===== src/rtl/apu_reg_writer.sv =====
// APU register writer: {address, data} byte pairs into a 16 x 8 register file with per-channel change toggles.
// Optional echo of each written byte is built when APU_REG_ECHO_EN is defined.
module apu_reg_writer #(
  parameter int          TIMEOUT_CYCLES = 4096,
  parameter logic [3:0]  ADDR_PAGE      = 4'h4
) (
  input  logic         clk,
  input  logic         rst_n,
  input  logic         rx_valid,
  input  logic [7:0]   rx_data,
  output logic [127:0] reg_bus,
  output logic [3:0]   change,
  output logic         frame_err,
  output logic         tx_valid,
  output logic [7:0]   tx_data,
  input  logic         tx_ready
);

  localparam int CW = (TIMEOUT_CYCLES > 2) ? $clog2(TIMEOUT_CYCLES) : 1;
  // The expiry edge is the one on which the counter would reach TIMEOUT_CYCLES-1.
  localparam logic [CW-1:0] CNT_LAST = CW'(TIMEOUT_CYCLES - 2);

  typedef enum logic {ST_ADDR, ST_DATA} state_t;

  state_t                state_q, state_d;
  logic [3:0]            idx_q, idx_d;
  logic                  bad_q, bad_d;
  logic [CW-1:0]         cnt_q, cnt_d;
  logic [15:0][7:0]      regs_q, regs_d;
  logic [3:0]            change_q, change_d;
  logic                  frame_err_q, frame_err_d;
  logic                  wr_en;

  always_comb begin
    state_d     = state_q;
    idx_d       = idx_q;
    bad_d       = bad_q;
    cnt_d       = cnt_q;
    regs_d      = regs_q;
    change_d    = change_q;
    frame_err_d = 1'b0;
    wr_en       = 1'b0;
    case (state_q)
      ST_ADDR: begin
        if (rx_valid) begin
          idx_d   = rx_data[3:0];
          bad_d   = (rx_data[7:4] != ADDR_PAGE);
          cnt_d   = '0;
          state_d = ST_DATA;
        end
      end
      ST_DATA: begin
        if (rx_valid) begin
          state_d = ST_ADDR;
          if (bad_q) begin
            frame_err_d = 1'b1;
          end else begin
            wr_en                  = 1'b1;
            regs_d[idx_q]          = rx_data;
            change_d[idx_q[3:2]]   = ~change_q[idx_q[3:2]];
          end
        end else if (cnt_q == CNT_LAST) begin
          state_d     = ST_ADDR;
          frame_err_d = 1'b1;
        end else begin
          cnt_d = cnt_q + CW'(1);
        end
      end
      default: state_d = ST_ADDR;
    endcase
  end

  always_ff @(posedge clk) begin
    if (!rst_n) begin
      state_q     <= ST_ADDR;
      idx_q       <= '0;
      bad_q       <= 1'b0;
      cnt_q       <= '0;
      regs_q      <= '0;
      change_q    <= '0;
      frame_err_q <= 1'b0;
    end else begin
      state_q     <= state_d;
      idx_q       <= idx_d;
      bad_q       <= bad_d;
      cnt_q       <= cnt_d;
      regs_q      <= regs_d;
      change_q    <= change_d;
      frame_err_q <= frame_err_d;
    end
  end

  assign reg_bus   = regs_q;
  assign change    = change_q;
  assign frame_err = frame_err_q;

`ifdef APU_REG_ECHO_EN
  logic       tx_valid_q, tx_valid_d;
  logic [7:0] tx_data_q, tx_data_d;

  // A newer write overwrites a pending echo, so only the latest byte is sent.
  always_comb begin
    tx_valid_d = tx_valid_q;
    tx_data_d  = tx_data_q;
    if (tx_valid_q && tx_ready) begin
      tx_valid_d = 1'b0;
    end
    if (wr_en) begin
      tx_valid_d = 1'b1;
      tx_data_d  = rx_data;
    end
  end

  always_ff @(posedge clk) begin
    if (!rst_n) begin
      tx_valid_q <= 1'b0;
      tx_data_q  <= '0;
    end else begin
      tx_valid_q <= tx_valid_d;
      tx_data_q  <= tx_data_d;
    end
  end

  assign tx_valid = tx_valid_q;
  assign tx_data  = tx_data_q;
`else
  logic unused_echo;
  assign unused_echo = tx_ready ^ wr_en;
  assign tx_valid    = 1'b0;
  assign tx_data     = 8'h00;
`endif

endmodule

===== config.mk =====
export PLATFORM = asap7
export DESIGN_NAME = apu_reg_writer
export DESIGN_NICKNAME = d
export VERILOG_FILES = /design/src/rtl/apu_reg_writer.sv
export SDC_FILE = /design/constraint.sdc
export NUM_CORES = 1
export LEC_CHECK = 0
export ABC_CLOCK_PERIOD_IN_PS = 325
export BUFFER_PORTS_ARGS = -buffer_cell BUFx2_ASAP7_75t_R
export CORE_AREA = 2 2 16.3 19.3
export CORNER = BC
export CTS_CLUSTER_SIZE = 24
export DETAILED_ROUTE_END_ITERATION = 10
export DIE_AREA = 0 0 18.3 21.3
export GPL_TIMING_DRIVEN = 0
export PLACE_DENSITY_LB_ADDON = 0.3
export SLEW_MARGIN = 20
export SYNTH_ARGS = -nofsm -noshare
export SYNTH_HDL_FRONTEND = slang
export SYNTH_SLANG_ARGS = --single-unit

===== constraint.sdc =====
# times in ps, capacitances in fF
create_clock -name clk -period 325 [get_ports clk]
set_clock_uncertainty 20 [all_clocks]
set_input_delay 0 -clock clk [delete_from_list [all_inputs] [get_ports clk]]
set_output_delay 0 -clock clk [all_outputs]
set_load 0.5 [all_outputs]

Yosys cells after proc, flatten, opt, wreduce, memory -nomap -nowiden. Index checks and enable logic that the tools add are counted.

Register bits: 151. Bits of input ports: 12. Output and inout bits: 142. Word-level logic and storage cells: 60.

$add $sub $neg: 1. Order comparisons: 4. Eq/ne operators: 5. Muxes and demuxes: 19. Bitwise gates (word level): 3. Reductions and logical operators: 6.

Operators with widths (count): 128-bit bitwise mux (1); 12-bit 2-to-1 mux (3); 8-bit demux with 4-bit select (1); 12-bit case mux with 2 select lines (1); 12-bit by 1-bit adder with 12-bit output, second input constant (1); 12-bit equality test, second input constant (1); 1-bit 2-to-1 mux (8); 8-bit 2-to-1 mux (1); 2-bit inequality test, second input constant (3); 3-bit AND reduction (2); 4-bit by 5-bit < comparator with 1-bit output, second input constant (1); 4-bit bitwise mux (1); 4-bit by 1-bit >= comparator with 1-bit output, second input constant (1); 4-bit by 3-bit inequality test with 1-bit output, second input constant (1); 2-bit AND reduction (2); 2-bit by 3-bit < comparator with 1-bit output, second input constant (1); 1-bit inverter (3); 1-bit binary-select mux with 2-bit select (1); 1-bit demux with 2-bit select (1); 2-bit by 1-bit >= comparator with 1-bit output, second input constant (1); 1-bit logical AND (2); 1-bit case mux with 2 select lines (1).

Depth between registers and ports, before layout. Gate-level depths: netlist of run 1.

Depth in word-level cells: 5. Mapped depth: 8. Mapped depth without buffers: 5.

Worst setup path after synthesis of run 1. No wires, ideal clock.

Path kind: register -> register. Start point: register idx_q[2]. End point: register regs_q (netlist bit reg_bus[93]). Data arrival time: 189.4 ps. Path slack: 100.4 ps. Cell stages (with the launch flop): 8. Buffers on the path: 2. Period minus slack after synthesis: 224.6 ps. Cell sequence: DFFHQNx1 > INVx1 > OR5x1 > OR3x1 > BUFx6f > BUFx12f > NAND2x1 > OA211x2.

Cells in the longest elaborated chain, start to end: 5. Elaborated cells between the ends (all ways): 6. Those cells by class: 2 x order compare; 3 x mux; 1 x reduce/logical.

RTL lines: from (decl) (RTL line 26) `logic [3:0] idx_q, idx_d;`; from (signal assigned) (RTL line 84) `idx_q <= idx_d;`; 4-bit by 5-bit < comparator with 1-bit output (not written as such) / 4-bit by 1-bit >= comparator with 1-bit output (equally long branches) (RTL line 59) `regs_d[idx_q] = rx_data;`; 1-bit logical AND (not written as such) (RTL line 59); 8-bit 2-to-1 mux (not written as such) (RTL line 59); 8-bit demux with 4-bit select (*) (RTL line 59); 128-bit bitwise mux (*) (RTL line 59); to (signal assigned) (RTL line 87) `regs_q <= regs_d;`; to (decl) (RTL line 29) `logic [15:0][7:0] regs_q, regs_d;`.

Mark *: on every way between the ends. The rest lies on a longest branch, timed or not. A chain may end at the register's enable or synchronous reset.

Worst setup path after layout of run 1.
Start point: register idx_q[2]. End point: register regs_q (netlist bit reg_bus[2]).

The elaborated chain is that of the path after synthesis.

==> summary.md, run 1 <==
| Metric | Value |
|---|---|
| Switch Pwr | `409 uW` |
| CTS tree | `done` |
| # DRC | `0` |
| Reg-to-reg endpoint | `reg_bus[2]` |
| Initial core utilization | `39.6%` |
| Worst IR Drop VDD | `0.00460 V` |
| GP Congestion | `0.554` |
| Vias in the first global route | `~6600` |
| GRT Util Overall | `7.48%` |
| Crit path launch type | `flop` |
| Post-CTS Setup Inserts | `0` |
| Full die area | `390 um^2` |
| Ys async rst share | `0%` |
| Synth Flop Type | `DFFHQNx1` |
| CP peak stage delay | `roughly 55 ps` |
| ANT cells | `0` |
| Worst r2r src | `idx_q[2]` |
| # rows | `63` |
| Root Buffer | `BUFx4` |
| Rel. slew slack | `a little under nine tenths` |
| Synth Cell Area | `roughly 96 um^2` |
| Synth Register Bits | `151` |
| Post-cts sizing count | `0` |
| Slew Viols, Final | `0` |
| Dpl cells | `1024` |
| Global-route wire length before repair | `3.69 mm` |
| Tmin final | `240 ps` |
| Mapped Cells | `749` |
| Most used cell, CP | `BUFx3` |
| Comb pwr share | `7.4%` |
| Worst-path fanout max | `10` |
| Ratio of cells with drive above 1 in the final layout | `48.4%` |
| Worst Path Arrival | `roughly 280 ps` |
| Status | `finished, final reports clean` |
| HPWL after detailed placement | `1.70 mm` |
| Slowest library cell on the worst path | `DFFHQNx1` |
| Cell taking the most area after synthesis | `DFFHQNx1` |
| # hold bufs at CTS | `62` |
| Sequential share of the synthesized area | `a little under half` |
| R2r setup slk | `85 ps` |
| Drt total wl | `2.43 mm` |
| Worst R2R Path Depth | `7` |
| Finish-stage setup viols | `0` |
| Max-Cap Viols | `0` |
| Sequential power share | `47.4%` |
| Final period util | `73.7%` |
| Final non-filler cell total | `1118` |
| Crit Path Category | `reg -> reg` |
| Core ar. | `242 um^2` |
| Distinct cells, synth | `31` |
| Yosys warning count | `1` |
| Setup TNS | `0 ps` |
| Clk pin slew, worst setup/hold paths | `14 ps` |
| Sw frac | `26.8%` |
| Final Hold Vio Count | `0` |
| Actual slew at the worst max-slew pin | `46.7 ps` |
| I/O Buffers | `about 140` |
| Area grow syn2layout | `26.2%` |
| Initial DRC count | `around 260` |
| Worst-Skew Late Latency | `63 ps` |
| Synth top area share | `46.0%` |
| Chip width | `18.3 um` |
| Buf+Inv Stages, Crit Path | `4` |
| H-tree depth | `4` |
| Overflow after GRT | `0` |
| Critical Path, Cell by Cell | `INVx1 > OR4x2 > OR2x2 > BUFx3 > BUFx3 > OA211x2 > BUFx2` |
| Via count | `7072` |
| Largest net degree at the start of global routing | `17` |
| Clock Sinks | `151` |
| Vias/cell | `6.33` |
| Static leakage | `82.1 nW` |
| WHS | `7.09 ps` |
| WP data required | `364 ps` |
| Antenna-violating nets left | `0` |
| Fmax | `4180 MHz` |
| Synth top area cells | `DFFHQNx1 46%, OA211x2 17%, NAND2x1 13%` |
| Clock share of power | `between 40% and 50%` |
| Power Density | `12600 nW/um^2` |
| Unrepaired setup endpoints after global routing | `false` |
| Min-delay src | `rx_valid` |
| Worst-case clock buffer depth | `2` |
| Fin nets | `991` |
| Power Total | `1.52 mW` |
| Cell Int Power | `1.11 mW` |
| Seq. cell area | `~44 um^2` |
| Critical path capture point type | `flop` |
| Fillers | `1275` |
| Crit path max-delay family | `buffers and inverters` |
| Pre-Repair DR Iteration Count | `3` |
| IO Pins | `154` |
| Tightest Hold Check Type | `in -> reg` |
| Worst hold path depth | `8` |
| Die height | `21.3 um` |
| Wire length per cell | `2.17 um` |
| Post-Syn Area per Cell | `~0.13 um^2` |
| Num CTS Buffers | `17` |
| Footprint of the multi-input gates | `37.8 um^2` |
| WHS Endpoint | `cnt_q[3]` |
-- worst max-delay path by stage --
stage	from	endpoint	slack (ps)	cells after the start
final	idx_q[2]	reg_bus[2]	85	7
after floorplan	idx_q[2]	reg_bus[93]	100	7
after global placement	idx_q[2]	reg_bus[27]	86	7
after CTS	idx_q[2]	reg_bus[27]	88	7
after global routing	idx_q[2]	reg_bus[26]	79	7
after detailed placement	idx_q[2]	reg_bus[27]	85	7
-- metrics by stage --
step	util, %	area, um^2	setup slack, ps
final	50.0	121	85.5
after global routing	50.0	121	79.3
after CTS	50.0	121	87.7
after detailed placement	45.5	110	85.3
after global placement	45.5	110	86.3
after floorplan	-	96.0	100
-- synthesized netlist by cell type, types with 4 or more instances --
cell type	instances
NAND2x1	145
OR5x1	5
AND3x1	11
OA21x2	9
OR3x1	10
OA211x2	140
OR2x2	15
NOR2x1	6
DFFHQNx1	151
AND4x1	4
AO21x1	5
BUFx6f	15
INVx1	151
BUFx2	39
BUFx3	15
AND2x2	4
-- worst register-to-register path, stage delays in order (launching register included) --
cell and delay (ps):
DFFHQNx1 55, INVx1 17, OR4x2 41, OR2x2 20, BUFx3 19, BUFx3 24, OA211x2 26, BUFx2 14
-- cell usage in the layout, fill, tap and decap left out, drive strengths merged, types with 6 or more instances in the layout --
cell type / n
OA211: 140
INV: 161
OA21: 9
DFFHQN: 151
BUF: 294
OR2: 15
NAND2: 145
OR3: 10
AND3: 11
NOR2: 6
TIELO: 9
-- kinds of logic after synthesis --
| family | after synthesis | synth area share (%) |
|---|---|---|
| buffers and inverters | 225 | 14.4 |
| AOI/OAI and AO/OA | 165 | 20.1 |
| and+or+nand+nor | 206 | 19.3 |
| other | 1 | 0.0457 |
| xor gates and xnor gates | 1 | 0.168 |
| DFF | 151 | 46.0 |
-- flip-flops by register name (all words and copies together), names as in the netlist --
register	cells
bad_q	1
reg_bus	128
change	4
cnt_q	12
idx_q	4
frame_err	1
state_q	1
-- layout make-up --
type	count	share of cell area (%)
plain buffers	73	5.88
clock buffers	18	2.98
clock inverters	14	2.19
inverters	152	5.56
multi-input cells	372	31.3
flip-flops and latches	151	36.5
well taps	126	3.04
tie cells	9	0.326
repair buffers	203	12.3
-- power groups by stage --
stage	clock network (mW)	registers, mW	logic, mW
finish	0.690	0.722	0.112
global route	0.716	0.722	0.119
CTS	0.692	0.723	0.113
detailed placement	0	0.746	0.0983
global placement	0	0.746	0.0980
floorplan	0	0.745	0.0712
-- metal layers --
metal | vias up | GRT usage [%] | wire [um]
M6 | 0 | 0 | 0
M5 | 0 | 1.72 | 61
M2 | 3703 | 15.6 | 938
M7 | - | 0 | 0
M3 | 424 | 15.3 | 1180
M1 | 2858 | - | -
M4 | 87 | 3.79 | 248
No activity file was read; power rests on OpenSTA's default activity.
==> run 2, diff against run 1 <==
--- a/config.mk
+++ b/config.mk
@@ -5,7 +5,7 @@
 export SDC_FILE = /design/constraint.sdc
 export NUM_CORES = 1
 export LEC_CHECK = 0
-export ABC_CLOCK_PERIOD_IN_PS = 325
+export ABC_CLOCK_PERIOD_IN_PS = 220
 export BUFFER_PORTS_ARGS = -buffer_cell BUFx2_ASAP7_75t_R
 export CORE_AREA = 2 2 16.3 19.3
 export CORNER = BC
==> constraint.sdc (replaced) <==
# times in ps, capacitances in fF
create_clock -name clk -period 220 [get_ports clk]
set_clock_uncertainty 20 [all_clocks]
set_input_delay 0 -clock clk [delete_from_list [all_inputs] [get_ports clk]]
set_output_delay 0 -clock clk [all_outputs]
set_load 0.5 [all_outputs]
==> run 2 against run 1 <==
  * Count of clock-buffer cells in the layout rose by 8
  * Die area did not move
  * Largest cell class unchanged
  * Utilization rose by 0.35 points
  * Global-route usage fell by 0.13 points
  * Power rose by 62%
  * Sequential share of layout area fell by 0.22 points
  * Sequential cell count did not move
==> summary.md, run 2 (synthesis gave the netlist of run 1 again) <==
| Metric | Value |
|---|---|
| Status | `finished, final reports clean` |
| Tmin final | `around 220 ps` |
| # rows | `63` |
| Vias in the first global route | `6509` |
| Rel. slew slack | `85.4%` |
| WL M3 | `between 1 and 1.5 mm` |
| Slowest library cell on the worst path | `DFFHQNx2` |
| Chip width | `18.3 um` |
| I/O Buffers | `141` |
| Fmax | `4640 MHz` |
| Crit path launch type | `flop` |
| GRT Util Overall | `7.34%` |
| Clock share of power | `between 40% and 50%` |
| Critical Path, Cell by Cell | `OR5x2 > OR3x1 > BUFx6f > BUFx12f > NAND2x1 > OA211x2` |
| Fin nets | `992` |
| HPWL after detailed placement | `1.71 mm` |
| ANT cells | `0` |
| Critical path capture point type | `flop` |
| Antenna-violating nets left | `0` |
| Crit path max-delay family | `simple AND/OR/NAND/NOR gates` |
| WP data required | `255 ps` |
| Max reg flops | `128` |
| Initial core utilization | `approximately 40%` |
| Power Total | `~2.5 mW` |
| Worst-path fanout max | `10` |
| Tightest Hold Check Type | `in -> reg` |
| Dpl cells | `1024` |
| Placed cell area | `110 um^2` |
| CP peak stage delay | `49 ps` |
| Fillers | `1304` |
| Via count | `7186` |
| Sequential power share | `43.4%` |
| Drt total wl | `approximately 2.4 mm` |
| M2 wire length | `~950 um` |
| Wire length per cell | `2.14 um` |
| Slew Viols, Final | `0` |
| # DRC | `0` |
| Final period util | `a little over nine tenths` |
| Clock Sinks | `between 150 and 200` |
| Max-Cap Viols | `0` |
| Clk pin slew, worst setup/hold paths | `14 ps` |
| Full die area | `390 um^2` |
| Largest net degree at the start of global routing | `17` |
| Buf+Inv Stages, Crit Path | `2` |
| Worst IR Drop VDD | `approximately 0.006 V` |
| Final non-filler cell total | `1118` |
| Area grow syn2layout | `27.1%` |
| Root Buffer | `BUFx4` |
| Worst-Skew Late Latency | `approximately 63 ps` |
| Pre-Repair DR Iteration Count | `4` |
| Overflow after GRT | `0` |
| Sw frac | `21.6%` |
| Crit Path Category | `reg -> reg` |
| CTS tree | `done` |
| IO Pins | `154` |
| Num CTS Buffers | `17` |
| H-tree depth | `4` |
| Unrepaired setup endpoints after global routing | `false` |
| Power Density | `roughly 20000 nW/um^2` |
| Switch Pwr | `532 uW` |
| Commonest non-fill, non-tap cell in the layout | `BUFx2` |
| Worst Path Arrival | `250 ps` |
| Core ar. | `between 200 and 250 um^2` |
| Initial DRC count | `~190` |
| Most frequent cells in the layout | `233 x BUFx2, 149 x INVx1, 148 x DFFHQNx1` |
| DR top layer | `M5` |
| M4 wire length | `232 um` |
| Ratio of cells with drive above 1 in the final layout | `49.0%` |
| GP Congestion | `0.555` |
| Global-route wire length before repair | `3.64 mm` |
| Vias/cell | `6.43` |
| Die height | `21.3 um` |
| Finish-stage setup viols | `0` |
| Comb pwr share | `7.0%` |
| Final Hold Vio Count | `0` |
| Static leakage | `between 80 and 90 nW` |
| Actual slew at the worst max-slew pin | `around 47 ps` |
| Fin util | `between 50 and 60%` |
| Worst-case clock buffer depth | `2` |
| Cell Int Power | `1.93 mW` |
| Setup TNS | `0 ps` |
| Cell area after layout | `122 um^2` |
run 2: cell count changes in the layout (fill, tap and decap cells not counted), moves of 2 or more:
cell          before  now
BUFx6f            15   21
INVx6              4    1
INVx8              2    0
DFFHQNx2           0    3
CKINVDCx6p67       2    0
CKINVDCx5p33       3    0
INVx2              0    2
BUFx24             0    4
DFFHQNx1         151  148
BUFx12             1    3
BUFx3             15   21
INVx1            151  149
BUFx2            242  233
run 2: stage by stage:
step	hold WS, ps	setup WS [ps]
final	0.897	4.67
after global placement	1.65	-13.1
after CTS	0.0324	0.336
after detailed placement	1.90	-13.1
after global routing	2.46	0.359
after floorplan	-8.92	1.77
run 2: final timing paths:
kind | cells after the start | endpoint | from | slack (ps)
max | 6 | reg_bus[125] | idx_q[2] | 5
min | 7 | state_q | rst_n | 0.9
max reg2reg | 6 | reg_bus[125] | idx_q[2] | 5
min reg2reg | 2 | cnt_q[10] | cnt_q[10] | 27
run 2: what timing repair did:
| action | in CTS | in global routing |
|---|---|---|
| resized for setup | 5 | 2 |
| setup buffers | 9 | 9 |
| pin swaps | 7 | 5 |
| setup endpoints to repair | 29 | 36 |
| hold buffers | 52 | 0 |
| hold endpoints to repair | 151 | 0 |
run 2: final cells by class:
class / instances / area, um^2 / share of cell area [%]
multi-input combinational: 372 / 37.8 / 31.1
clock inverter: 5 / 0.437 / 0.360
tie: 9 / 0.394 / 0.324
clock buffer: 26 / 6.01 / 4.94
inverter: 152 / 6.74 / 5.54
sequential: 151 / 44.1 / 36.3
timing repair buffer: 211 / 15.9 / 13.1
buffer: 66 / 6.58 / 5.41
tap: 126 / 3.67 / 3.02
run 2: worst min-delay path: stages:
cell and delay (ps):
BUFx2 11, BUFx2 12, BUFx2 13, BUFx2 21, BUFx2 18, INVx1 9
NOR2x1 9
run 2: power by group through the flow:
stage               sequential, mW  combinational [mW]  clock, mW
floorplan                     1.10               0.105          0
global placement              1.10               0.145          0
detailed placement            1.10               0.145          0
CTS                           1.07               0.169       1.23
global route                  1.07               0.183       1.26
finish                        1.07               0.174       1.22
run 2: routing by layer:
metal / vias to the layer above / track usage [%]
M3: 393 / 14.9
M7: - / 0
M6: 0 / 0
M2: 3836 / 15.6
M5: 0 / 1.75
M4: 98 / 3.48
M1: 2859 / -
==> run 3, diff against run 2 <==
--- a/config.mk
+++ b/config.mk
@@ -14,6 +14,7 @@
 export DIE_AREA = 0 0 18.3 21.3
 export GPL_TIMING_DRIVEN = 0
 export PLACE_DENSITY_LB_ADDON = 0.3
+export RECOVER_POWER = 100
 export SLEW_MARGIN = 20
 export SYNTH_ARGS = -nofsm -noshare
 export SYNTH_HDL_FRONTEND = slang
==> run 3 against run 2 <==
  * Non-clock buffer count unchanged
  * Sequential power about the same
  * Global-route usage did not move
  * Routed wire length about the same
  * Via count is essentially flat
  * Setup slack better by 0.44 ps
  * Count of clock-buffer cells in the layout did not move
  * Design area barely moved
  * Register-to-register slack barely moved
  * Power barely moved
==> summary.md, run 3 (synthesis gave the netlist of run 1 again) <==
| Metric | Value |
|---|---|
| Status | `finished, final reports clean` |
| Setup TNS | `0 ps` |
| Fmax | `4650 MHz` |
| WP data required | `255 ps` |
| Fillers | `1306` |
| Area grow syn2layout | `27.0%` |
| Commonest non-fill, non-tap cell in the layout | `BUFx2` |
| Crit path launch type | `flop` |
| Pre-Repair DR Iteration Count | `4` |
| Drt total wl | `around 2.4 mm` |
| Die height | `21.3 um` |
| Antenna-violating nets left | `0` |
| Via count | `between 7000 and 8000` |
| Critical path capture point type | `flop` |
| Worst-path fanout max | `10` |
| Unrepaired setup endpoints after global routing | `false` |
| GRT Util Overall | `7.34%` |
| H-tree depth | `4` |
| Full die area | `390 um^2` |
| Switch Pwr | `532 uW` |
| Overflow after GRT | `0` |
| Worst-Skew Late Latency | `63 ps` |
| Initial core utilization | `roughly two fifths` |
| Clock Sinks | `151` |
| Placed cell area | `between 100 and 150 um^2` |
| Wire length per cell | `2.14 um` |
| Worst Path Arrival | `approximately 250 ps` |
| Sw frac | `21.6%` |
| # DRC | `0` |
| IO Pins | `around 150` |
| Worst IR Drop VDD | `roughly 0.0059 V` |
| Seq. cell area | `44.1 um^2` |
| Fin nets | `992` |
| Most frequent cells in the layout | `239 x BUFx2, 149 x INVx1, 148 x DFFHQNx1` |
| Static leakage | `about 85 nW` |
| Cell area after layout | `121 um^2` |
| Num CTS Buffers | `17` |
| Footprint of the multi-input gates | `between 30 and 40 um^2` |
| Worst-case clock buffer depth | `2` |
| Largest net degree at the start of global routing | `17` |
| Chip width | `18.3 um` |
| Initial DRC count | `184` |
| Slew Viols, Final | `0` |
| # rows | `between 60 and 70` |
| I/O Buffers | `141` |
| Power Total | `~2.5 mW` |
| Crit Path Category | `reg -> reg` |
| Vias/cell | `6.42` |
| Finish-stage setup viols | `0` |
| Tmin final | `~210 ps` |
| CTS tree | `done` |
| Actual slew at the worst max-slew pin | `51.5 ps` |
| Clk pin slew, worst setup/hold paths | `14 ps` |
| Tightest Hold Check Type | `in -> reg` |
| Final period util | `97.7%` |
| Fin util | `50.3%` |
| Final Hold Vio Count | `0` |
| Ratio of cells with drive above 1 in the final layout | `slightly below 50%` |
| Vias in the first global route | `around 6500` |
| Core ar. | `242 um^2` |
| Clock share of power | `49.6%` |
| Comb pwr share | `7.0%` |
| Max-Cap Viols | `0` |
| Power Density | `20300 nW/um^2` |
| Cell Int Power | `1.93 mW` |
| Root Buffer | `BUFx4` |
| GP Congestion | `0.555` |
| Max reg flops | `128` |
| Global-route wire length before repair | `3.64 mm` |
| ANT cells | `0` |
| Rel. slew slack | `between 80 and 90%` |
| Sequential power share | `43.4%` |
| HPWL after detailed placement | `around 1.7 mm` |
## run 3: changes by cell type in the layout (fill, tap and decap cells not counted)
cell   before  now
BUFx2     233  239
BUFx3      21   15
## run 3: worst max-delay path, stage by stage, from the launching register on
cell and delay, ps:
DFFHQNx2 49, OR5x2 49, OR3x1 28, BUFx6f 17, BUFx12f 14, NAND2x1 7
OA211x2 20
## run 3: area by class of cell
| class | instances | area share [%] |
|---|---|---|
| multi-input combinational | 372 | 31.1 |
| timing repair buffer | 211 | 13.0 |
| clock inverter | 5 | 0.360 |
| inverter | 152 | 5.55 |
| buffer | 66 | 5.38 |
| tap | 126 | 3.02 |
| clock buffer | 26 | 4.95 |
| sequential | 151 | 36.3 |
| tie | 9 | 0.324 |
## run 3: power by group through the flow
stage                     clock network [mW]  logic (mW)  registers, mW
after CTS                               1.23       0.169           1.07
after detailed placement                   0       0.145           1.10
final                                   1.22       0.173           1.07
after floorplan                            0       0.105           1.10
after global routing                    1.26       0.182           1.07
after global placement                     0       0.145           1.10
## run 3: final timing paths
kind	from	endpoint	slack (ps)	cells after the start
hold / removal	rst_n	state_q	0.9	7
hold reg to reg	cnt_q[10]	cnt_q[10]	27	2
setup / recovery	idx_q[2]	reg_bus[125]	5	6
setup reg to reg	idx_q[2]	reg_bus[125]	5	6
## run 3: repair_timing
| item | in CTS | in global routing |
|---|---|---|
| gates cloned | 0 | 0 |
| setup endpoints to repair | 29 | 36 |
| hold endpoints to repair | 151 | 0 |
| pin swaps | 7 | 5 |
| resized for setup | 5 | 2 |
| hold buffers | 52 | 0 |
| setup buffers | 9 | 9 |
## run 3: metal layers
| metal | up-vias | global-route usage [%] | routed length, um |
|---|---|---|---|
| M7 | - | 0 | 0 |
| M6 | 0 | 0 | 0 |
| M5 | 0 | 1.75 | 69 |
| M4 | 98 | 3.48 | 231 |
| M3 | 393 | 14.9 | 1140 |
| M2 | 3829 | 15.6 | 955 |
| M1 | 2859 | - | - |
## run 3: through the flow
| stage | setup slack [ps] | hold WS [ps] | cells |
|---|---|---|---|
| finish | 5.12 | 0.887 | 1118 |
| global route | 0.371 | 2.46 | 1118 |
| CTS | 0.336 | 0.0324 | 1115 |
| detailed placement | -13.1 | 1.90 | 1024 |
| global placement | -13.1 | 1.65 | 1024 |
| floorplan | 1.77 | -8.92 | 757 |
